**src/rtl/hc_pkg.sv**
```systemverilog
// Shared types and constants for the hybrid half-plane controller:
// FSM state encoding, datapath widths and the 32-bit jump saturation helper.
package hc_pkg;

    typedef enum logic [1:0] {
        ST_IDLE = 2'd0,
        ST_ON   = 2'd1,
        ST_OFF  = 2'd2
    } hc_state_e;

    localparam int Z_W    = 46;
    localparam int JUMP_W = 64;
    localparam int OUT_W  = 32;

    localparam logic signed [JUMP_W-1:0] SAT_MAX = 64'sd2147483647;
    localparam logic signed [JUMP_W-1:0] SAT_MIN = -64'sd2147483648;
    localparam logic signed [OUT_W-1:0]  OUT_MAX = 32'sh7FFF_FFFF;
    localparam logic signed [OUT_W-1:0]  OUT_MIN = 32'sh8000_0000;

    function automatic logic signed [OUT_W-1:0] sat_jump(input logic signed [JUMP_W-1:0] x);
        if (x > SAT_MAX) begin
            return OUT_MAX;
        end else if (x < SAT_MIN) begin
            return OUT_MIN;
        end else begin
            return $signed(x[OUT_W-1:0]);
        end
    endfunction

endpackage

```
**src/rtl/hc_dwell_fsm.sv**
```systemverilog
// Sigma decision FSM with minimum-dwell lockout: turns decided half-plane
// requests into sigma toggles, drops requests while the dwell counter runs.
module hc_dwell_fsm
    import hc_pkg::*;
#(
    parameter int MIN_DWELL = 8,
    parameter int SIGMA_RST = 1
) (
    input  logic      i_clock,
    input  logic      i_RESET,
    input  logic      i_enable,
    input  logic      i_dec_valid,
    input  logic      i_req_pos,
    input  logic      i_req_neg,
    output logic      o_sigma,
    output logic      o_switch,
    output logic      o_locked,
    output hc_state_e o_state
);

    localparam int              CW        = (MIN_DWELL < 1) ? 1 : $clog2(MIN_DWELL + 1);
    localparam logic [CW-1:0]   DWELL_LD  = CW'(MIN_DWELL);
    localparam logic            SIGMA_BIT = (SIGMA_RST != 0);
    localparam hc_state_e       RUN_ST    = (SIGMA_RST != 0) ? ST_ON : ST_OFF;

    hc_state_e       r_state;
    hc_state_e       w_state_nx;
    logic [CW-1:0]   r_cnt;
    logic [CW-1:0]   w_cnt_nx;
    logic            r_switch;
    logic            w_switch_nx;

    always_ff @(posedge i_clock or negedge i_RESET) begin
        if (!i_RESET) begin
            r_state  <= ST_IDLE;
            r_cnt    <= '0;
            r_switch <= 1'b0;
        end else begin
            r_state  <= w_state_nx;
            r_cnt    <= w_cnt_nx;
            r_switch <= w_switch_nx;
        end
    end

    // Disable wins over any toggle and clears the lockout without a switch pulse.
    always_comb begin
        w_state_nx  = r_state;
        w_cnt_nx    = (r_cnt != '0) ? (r_cnt - CW'(1)) : '0;
        w_switch_nx = 1'b0;
        if (!i_enable) begin
            w_state_nx = ST_IDLE;
            w_cnt_nx   = '0;
        end else begin
            case (r_state)
                ST_IDLE: w_state_nx = RUN_ST;
                ST_ON: begin
                    if (i_dec_valid && i_req_pos && (r_cnt == '0)) begin
                        w_state_nx  = ST_OFF;
                        w_cnt_nx    = DWELL_LD;
                        w_switch_nx = 1'b1;
                    end
                end
                ST_OFF: begin
                    if (i_dec_valid && i_req_neg && (r_cnt == '0)) begin
                        w_state_nx  = ST_ON;
                        w_cnt_nx    = DWELL_LD;
                        w_switch_nx = 1'b1;
                    end
                end
                default: w_state_nx = ST_IDLE;
            endcase
        end
    end

    assign o_sigma  = (r_state == ST_ON) | ((r_state == ST_IDLE) & SIGMA_BIT);
    assign o_switch = r_switch;
    assign o_locked = (r_cnt != '0);
    assign o_state  = r_state;

endmodule

```
**src/rtl/hybrid_control_hyst.sv**
```systemverilog
// Hybrid half-plane jump-set controller: 3-stage z1/z2/jump datapath feeding
// the hysteresis decision and the dwell-lockout FSM that owns sigma.
module hybrid_control_hyst
    import hc_pkg::*;
#(
    parameter int     W_IN      = 14,
    parameter int     W_TRIG    = 16,
    parameter int     MU_Z1     = 110,
    parameter int     MU_Z2     = 121,
    parameter longint VG        = 240000,
    parameter int     HYST      = 0,
    parameter int     MIN_DWELL = 8,
    parameter int     SIGMA_RST = 1
) (
    input  logic                     i_clock,
    input  logic                     i_RESET,
    input  logic                     i_enable,
    input  logic                     i_valid,
    input  logic signed [W_IN-1:0]   i_vC,
    input  logic signed [W_IN-1:0]   i_iC,
    input  logic signed [W_TRIG-1:0] i_cos,
    input  logic signed [W_TRIG-1:0] i_sin,
    output logic                     o_sigma,
    output logic                     o_switch,
    output logic                     o_locked,
    output logic                     o_valid,
    output logic signed [OUT_W-1:0]  o_jump
);

    localparam int                       SHIFT  = W_TRIG - 2;
    localparam logic signed [Z_W-1:0]    MU1    = Z_W'(MU_Z1);
    localparam logic signed [Z_W-1:0]    MU2    = Z_W'(MU_Z2);
    localparam logic signed [Z_W-1:0]    VG_Z   = Z_W'(VG);
    localparam logic signed [JUMP_W-1:0] HYST_P = JUMP_W'(HYST);
    localparam logic signed [JUMP_W-1:0] HYST_N = -HYST_P;

    logic signed [W_IN-1:0]   r_vc, r_ic;
    logic signed [W_TRIG-1:0] r_cos0, r_sin0, r_cos1, r_sin1;
    logic signed [Z_W-1:0]    r_z1, r_z2;
    logic signed [JUMP_W-1:0] r_jump;
    logic signed [OUT_W-1:0]  r_jump_o;
    logic                     r_v0, r_v1, r_v2, r_valid;

    hc_state_e                w_state;
    logic                     w_sigma, w_run, w_req_pos, w_req_neg;
    logic signed [Z_W-1:0]    w_vc_x, w_ic_x, w_z1, w_z2;
    logic signed [JUMP_W-1:0] w_z1_x, w_z2_x, w_cos_x, w_sin_x, w_jump_full, w_jump_shr;

    // Strobe-only interface, no backpressure: a sample is taken on any clock with
    // i_valid=1 while running, and every accepted sample yields one o_valid 3 clocks later.
    assign w_run = i_enable && (w_state != ST_IDLE);

    assign w_vc_x      = Z_W'(r_vc);
    assign w_ic_x      = Z_W'(r_ic);
    assign w_z1        = MU1 * w_vc_x - (w_sigma ? VG_Z : -VG_Z);
    assign w_z2        = MU2 * w_ic_x;
    assign w_z1_x      = JUMP_W'(r_z1);
    assign w_z2_x      = JUMP_W'(r_z2);
    assign w_cos_x     = JUMP_W'(r_cos1);
    assign w_sin_x     = JUMP_W'(r_sin1);
    assign w_jump_full = w_z1_x * w_sin_x + w_z2_x * w_cos_x;
    assign w_jump_shr  = w_jump_full >>> SHIFT;
    assign w_req_pos   = (r_jump > HYST_P);
    assign w_req_neg   = (r_jump < HYST_N);

    always_ff @(posedge i_clock or negedge i_RESET) begin
        if (!i_RESET) begin
            r_vc     <= '0;
            r_ic     <= '0;
            r_cos0   <= '0;
            r_sin0   <= '0;
            r_cos1   <= '0;
            r_sin1   <= '0;
            r_z1     <= '0;
            r_z2     <= '0;
            r_jump   <= '0;
            r_jump_o <= '0;
            r_v0     <= 1'b0;
            r_v1     <= 1'b0;
            r_v2     <= 1'b0;
            r_valid  <= 1'b0;
        end else begin
            r_v0    <= i_valid & w_run;
            r_v1    <= r_v0 & w_run;
            r_v2    <= r_v1 & w_run;
            r_valid <= r_v2 & w_run;
            if (i_valid) begin
                r_vc   <= i_vC;
                r_ic   <= i_iC;
                r_cos0 <= i_cos;
                r_sin0 <= i_sin;
            end
            r_z1   <= w_z1;
            r_z2   <= w_z2;
            r_cos1 <= r_cos0;
            r_sin1 <= r_sin0;
            r_jump <= w_jump_shr;
            // Debug copy is clamped; the decision above uses the full-width jump.
            if (r_v2 && w_run) begin
                r_jump_o <= sat_jump(r_jump);
            end
        end
    end

    hc_dwell_fsm #(
        .MIN_DWELL (MIN_DWELL),
        .SIGMA_RST (SIGMA_RST)
    ) u_fsm (
        .i_clock     (i_clock),
        .i_RESET     (i_RESET),
        .i_enable    (i_enable),
        .i_dec_valid (r_v2),
        .i_req_pos   (w_req_pos),
        .i_req_neg   (w_req_neg),
        .o_sigma     (w_sigma),
        .o_switch    (o_switch),
        .o_locked    (o_locked),
        .o_state     (w_state)
    );

    assign o_sigma = w_sigma;
    assign o_valid = r_valid;
    assign o_jump  = r_jump_o;

endmodule

```
**config.mk**
```make
export PLATFORM = asap7
export DESIGN_NAME = hybrid_control_hyst
export DESIGN_NICKNAME = d
export VERILOG_FILES = /design/src/rtl/hc_pkg.sv /design/src/rtl/hc_dwell_fsm.sv /design/src/rtl/hybrid_control_hyst.sv
export SDC_FILE = /design/constraint.sdc
export NUM_CORES = 2
export LEC_CHECK = 0
export ABC_AREA = 1
export BUFFER_PORTS_ARGS = -buffer_cell BUFx2_ASAP7_75t_R
export CORE_ASPECT_RATIO = 0.8
export CORE_MARGIN = 1
export CORE_UTILIZATION = 25
export CORNER = WC
export DETAILED_ROUTE_END_ITERATION = 8
export SETUP_SLACK_MARGIN = 20.0
export SYNTH_ARGS = -nofsm -noshare
export SYNTH_HDL_FRONTEND = slang
export SYNTH_SLANG_ARGS = --single-unit
```
**constraint.sdc**
```tcl
# times in ps, capacitances in fF
create_clock -name i_clock -period 5630 [get_ports i_clock]
set_input_delay 1126 -clock i_clock [delete_from_list [all_inputs] [get_ports i_clock]]
set_output_delay 1126 -clock i_clock [all_outputs]
set_load 0.5 [all_outputs]
```
==> flow_summary.json <==
{
  "synth_to_final_area_change_pct": 5.24,
  "synthDistinctLibCells": 43,
  "multi_input_comb_area_um2": 440,
  "io-pin-count": 100,
  "cp_common_cell": "FAx1_ASAP7_75t_R",
  "critical_path.endpoint_type": "flop",
  "layout.area.seq_um2": 85.7,
  "worstSetupStartpoint": "r_cos1[1]$_DFF_PN0_",
  "drt_pass_1_iters": 4,
  "cts_hold_buf": 0,
  "cell_rows": 164,
  "post-cts-setup-buffer-count": 0,
  "worst_path_max_delay_cell": "FAx1_ASAP7_75t_R",
  "adder_cell_share_of_the_synthesized_area_pct": 31.5,
  "gr-usage-m3_pct": 12.8,
  "cts.sink_count": 226,
  "run_status": "finished clean",
  "worst_slew_pin_slew_ps": 284,
  "grt.m4_usage_pct": 2.05,
  "design.die.area_mm2": 0.00267,
  "critical_path.reg2reg.startpoint": "r_cos1[1]$_DFF_PN0_",
  "timing.hold.worst.class": "reg -> reg",
  "finish.instance_area_um2": 648,
  "cts_tree": "done",
  "timing_hold_violations_final": 0,
  "number_of_stages_on_the_worst_hold_path": 1,
  "worstReg2RegEnd": "r_jump[47]$_DFF_PN0_",
  "grt_setup_unrepaired": "no",
  "ctsLongestPathBuffers": 3,
  "final_layout_size_suffix_gt1_share_pct": 17.6,
  "overflow": 0,
  "timing.max_slew.rel_slack_pct": 11.3,
  "largest_family_of_logic_cells_by_synthesized_area": "adder cells",
  "synth-async-reset-ratio_pct": 100,
  "synth_commonest_cells": "INVx1_ASAP7_75t_R, FAx1_ASAP7_75t_R, NOR2x1_ASAP7_75t_R",
  "grt_pass1_wl_um": 21600,
  "reg2reg_setup_slack_ps": 3688,
  "synth_top_cell_area_share_pct": 31.3,
  "finalWirelength_um": 13400,
  "yosysWarnings": 1,
  "drt_iter0_markers": 886,
  "worst_setup_path_start_kind": "flop",
  "largest_stage_delay_on_the_critical_path_ps": 201,
  "timing.clock.skew_ps": 11.7,
  "floorplan.core_area_mm2": 0.00246,
  "synthFlopType": "DFFASRHQNx1_ASAP7_75t_R",
  "via_count": 39732,
  "drt_drc_violations_left": 0,
  "diodes": 0,
  "timing.critical_path.fanout_max": 20,
  "drv.max_cap_violation_count": 0,
  "maxSlewViolCount": 0,
  "clk-insertion-delay-late_ps": 113,
  "hold_ws_ps": 69.8,
  "gr-max-usage-layer": "M2",
  "synth_simple_gate_area_share_pct": 20.2,
  "first_global_vias": 39688,
  "m4RoutedLength_um": 1630,
  "clk_pin_slew_ps": 27,
  "yosysMostFrequentCell": "INVx1_ASAP7_75t_R",
  "post_synth_inst_count": 5414,
  "timing.setup.critical_path_class": "reg -> reg",
  "drt-vias-per-instance": 6.47,
  "timing.critical_path.arrival_ps": 2019,
  "chipHeight_um": 46.4,
  "critPathCapture": "r_jump[47]$_DFF_PN0_",
  "nets": 6647,
  "pre_cts_slack_ps": 3696,
  "timing.critical_path.buf_inv": 7,
  "reg2reg_depth": 27,
  "remaining_antenna_violation_count": 0,
  "synth_seq_area_share_pct": 13.9,
  "netlist_area_um2": 616,
  "compound_gate_fraction_of_synth_area_pct": 7.69,
  "ctsRootBufferMaster": "BUFx16f_ASAP7_75t_R",
  "maxClockFrequency_mhz": 515,
  "cts-buffers-inserted": 16,
  "global_route.usage.m2_pct": 15.3,
  "cts_resized": 0,
  "detailed_place_hpwl_um": 11900,
  "io_buffer_count": 99,
  "report.final.setup_viol": 0,
  "synth.avg_cell_area_um2": 0.114,
  "detail_route.wirelength.m2_um": 4890,
  "wire_per_inst_um": 2.17,
  "ctsHtreeMaxLevel": 1,
  "timing.final.ws_setup_ps": 3688,
  "routed-wl-m3_um": 6710,
  "finalCriticalPeriod_ps": 1942,
  "period_share_pct": 34.5,
  "cp_top_family": "adder cells",
  "floorplan.initialDensity_pct": 25.1,
  "netlist.top_cell.by_area": "FAx1_ASAP7_75t_R",
  "synth-xor-area-share_pct": 11.9,
  "synth_area_leaders": "FAx1_ASAP7_75t_R, DFFASRHQNx1_ASAP7_75t_R, NOR2x1_ASAP7_75t_R",
  "total_routing_usage_reported_by_global_routing_pct": 6.26,
  "fillers": 10948,
  "path_depth": 27,
  "place.gp.congestion": 0.603,
  "timing.critical_path.required_ps": 5706,
  "place_area_um2": 639,
  "grt_start_max_net_pins": 63,
  "fp.dieW_um": 57.5,
  "setup_tns_ps": 0,
  "yosys_register_bits": 226
}
how the worst min path moves through the flow:
stage | end | startpoint
2_1_floorplan | r_v1$_DFF_PN0_ | r_v0$_DFF_PN0_
5_1_grt | r_v1$_DFF_PN0_ | r_v0$_DFF_PN0_
4_1_cts | r_v1$_DFF_PN0_ | r_v0$_DFF_PN0_
6_report | r_v1$_DFF_PN0_ | r_v0$_DFF_PN0_
3_5_place_dp | r_v2$_DFF_PN0_ | r_v1$_DFF_PN0_
3_3_place_gp | r_v1$_DFF_PN0_ | r_v0$_DFF_PN0_
stage by stage:
step	utilization, %	instances
after floorplan	-	5639
after global placement	26.0	6115
after detailed placement	26.0	6115
after CTS	26.4	6143
after global routing	26.4	6143
final	26.4	6143
worst register-to-register path, stage delays in order, from the launching register on:
cell and delay [ps]:
DFFASRHQNx1_ASAP7_75t_R 80, BUFx2_ASAP7_75t_R 95, NOR2x1_ASAP7_75t_R 75, AND2x2_ASAP7_75t_R 55, AO21x1_ASAP7_75t_R 57, INVx1_ASAP7_75t_R 23
BUFx2_ASAP7_75t_R 98, FAx1_ASAP7_75t_R 96, BUFx2_ASAP7_75t_R 81, FAx1_ASAP7_75t_R 203, INVx1_ASAP7_75t_R 55, FAx1_ASAP7_75t_R 130
INVx1_ASAP7_75t_R 74, NOR2x1_ASAP7_75t_R 62, XOR2x2_ASAP7_75t_R 71, XOR2x2_ASAP7_75t_R 62, FAx1_ASAP7_75t_R 61, INVx1_ASAP7_75t_R 29
FAx1_ASAP7_75t_R 136, XOR2x2_ASAP7_75t_R 79, AND2x2_ASAP7_75t_R 39, AND2x2_ASAP7_75t_R 38, AOI21x1_ASAP7_75t_R 30, NOR2x1_ASAP7_75t_R 22
OR4x1_ASAP7_75t_R 64, NOR2x1_ASAP7_75t_R 23, AOI21x1_ASAP7_75t_R 20, XOR2x2_ASAP7_75t_R 51
cell families (layout without fill, tap and decap cells):
logic type               count (synthesis)  count (layout)
flip-flops                             226             226
adder cells (fa/ha/maj)                956             956
buffers and inverters                 1916            1926
other                                    1             226
XOR/XNOR                               458             458
AND/OR/NAND/NOR                       1402            1402
AO/OA/AOI/OAI                          455             455
flip-flops by register name (all words and copies together), names as in the netlist:
register and cells:
r_z2 21, r_v0 1, r_cos0 16, r_sin0 16, u_fsm.o_switch 1, r_cos1 16, r_v2 1, u_fsm.o_state 2
r_v1 1, r_sin1 16, r_z1 21, r_vc 14, r_ic 14, o_jump 32, o_valid 1, r_jump 49
u_fsm.r_cnt 4
layout make-up:
class | count | share of cell area (%)
Clock inverter | 10 | 0.355
Sequential cell | 226 | 13.2
Inverter | 1701 | 11.5
Multi-Input combinational cell | 3271 | 67.8
Tap cell | 494 | 2.22
Tie cell | 226 | 1.52
Timing Repair Buffer | 197 | 2.28
Clock buffer | 18 | 1.10
per-layer routing:
| metal | vias to the layer above | share of wire, % |
|---|---|---|
| M3 | 2333 | 50 |
| M6 | 0 | 0.0075 |
| M7 | - | 0 |
| M2 | 23924 | 37 |
| M4 | 130 | 12 |
| M5 | 2 | 0.97 |
| M1 | 13343 | - |
cell usage in the layout, fill, tap and decap left out, types with 3 or more instances in the layout:
master | Yosys | layout
AO32x1_ASAP7_75t_R | 13 | 13
BUFx24_ASAP7_75t_R | 0 | 14
NAND3x1_ASAP7_75t_R | 7 | 7
XOR2x2_ASAP7_75t_R | 396 | 396
NOR2x1_ASAP7_75t_R | 912 | 912
TIEHIx1_ASAP7_75t_R | 1 | 226
BUFx5_ASAP7_75t_R | 0 | 4
INVx1_ASAP7_75t_R | 1689 | 1689
NAND2x1_ASAP7_75t_R | 159 | 159
OR2x2_ASAP7_75t_R | 8 | 8
AND2x2_ASAP7_75t_R | 248 | 248
AO221x1_ASAP7_75t_R | 5 | 5
AND3x2_ASAP7_75t_R | 3 | 3
FAx1_ASAP7_75t_R | 944 | 944
OR4x1_ASAP7_75t_R | 3 | 3
AND3x1_ASAP7_75t_R | 26 | 26
AO22x1_ASAP7_75t_R | 39 | 39
AND5x1_ASAP7_75t_R | 6 | 6
XOR2x1_ASAP7_75t_R | 8 | 8
OAI21x1_ASAP7_75t_R | 48 | 48
MAJx2_ASAP7_75t_R | 12 | 12
AOI22x1_ASAP7_75t_R | 16 | 16
AND4x1_ASAP7_75t_R | 9 | 9
XNOR2x2_ASAP7_75t_R | 54 | 54
BUFx3_ASAP7_75t_R | 7 | 7
AO21x1_ASAP7_75t_R | 237 | 236
AOI221x1_ASAP7_75t_R | 3 | 3
BUFx2_ASAP7_75t_R | 201 | 185
DFFASRHQNx1_ASAP7_75t_R | 226 | 226
BUFx16f_ASAP7_75t_R | 0 | 3
OA21x2_ASAP7_75t_R | 28 | 28
AOI21x1_ASAP7_75t_R | 60 | 60
OR3x1_ASAP7_75t_R | 13 | 13
INVx2_ASAP7_75t_R | 11 | 11
Power is not shown: default switching activity piles up to over one toggle a cycle in this logic, so the estimate is an artifact.
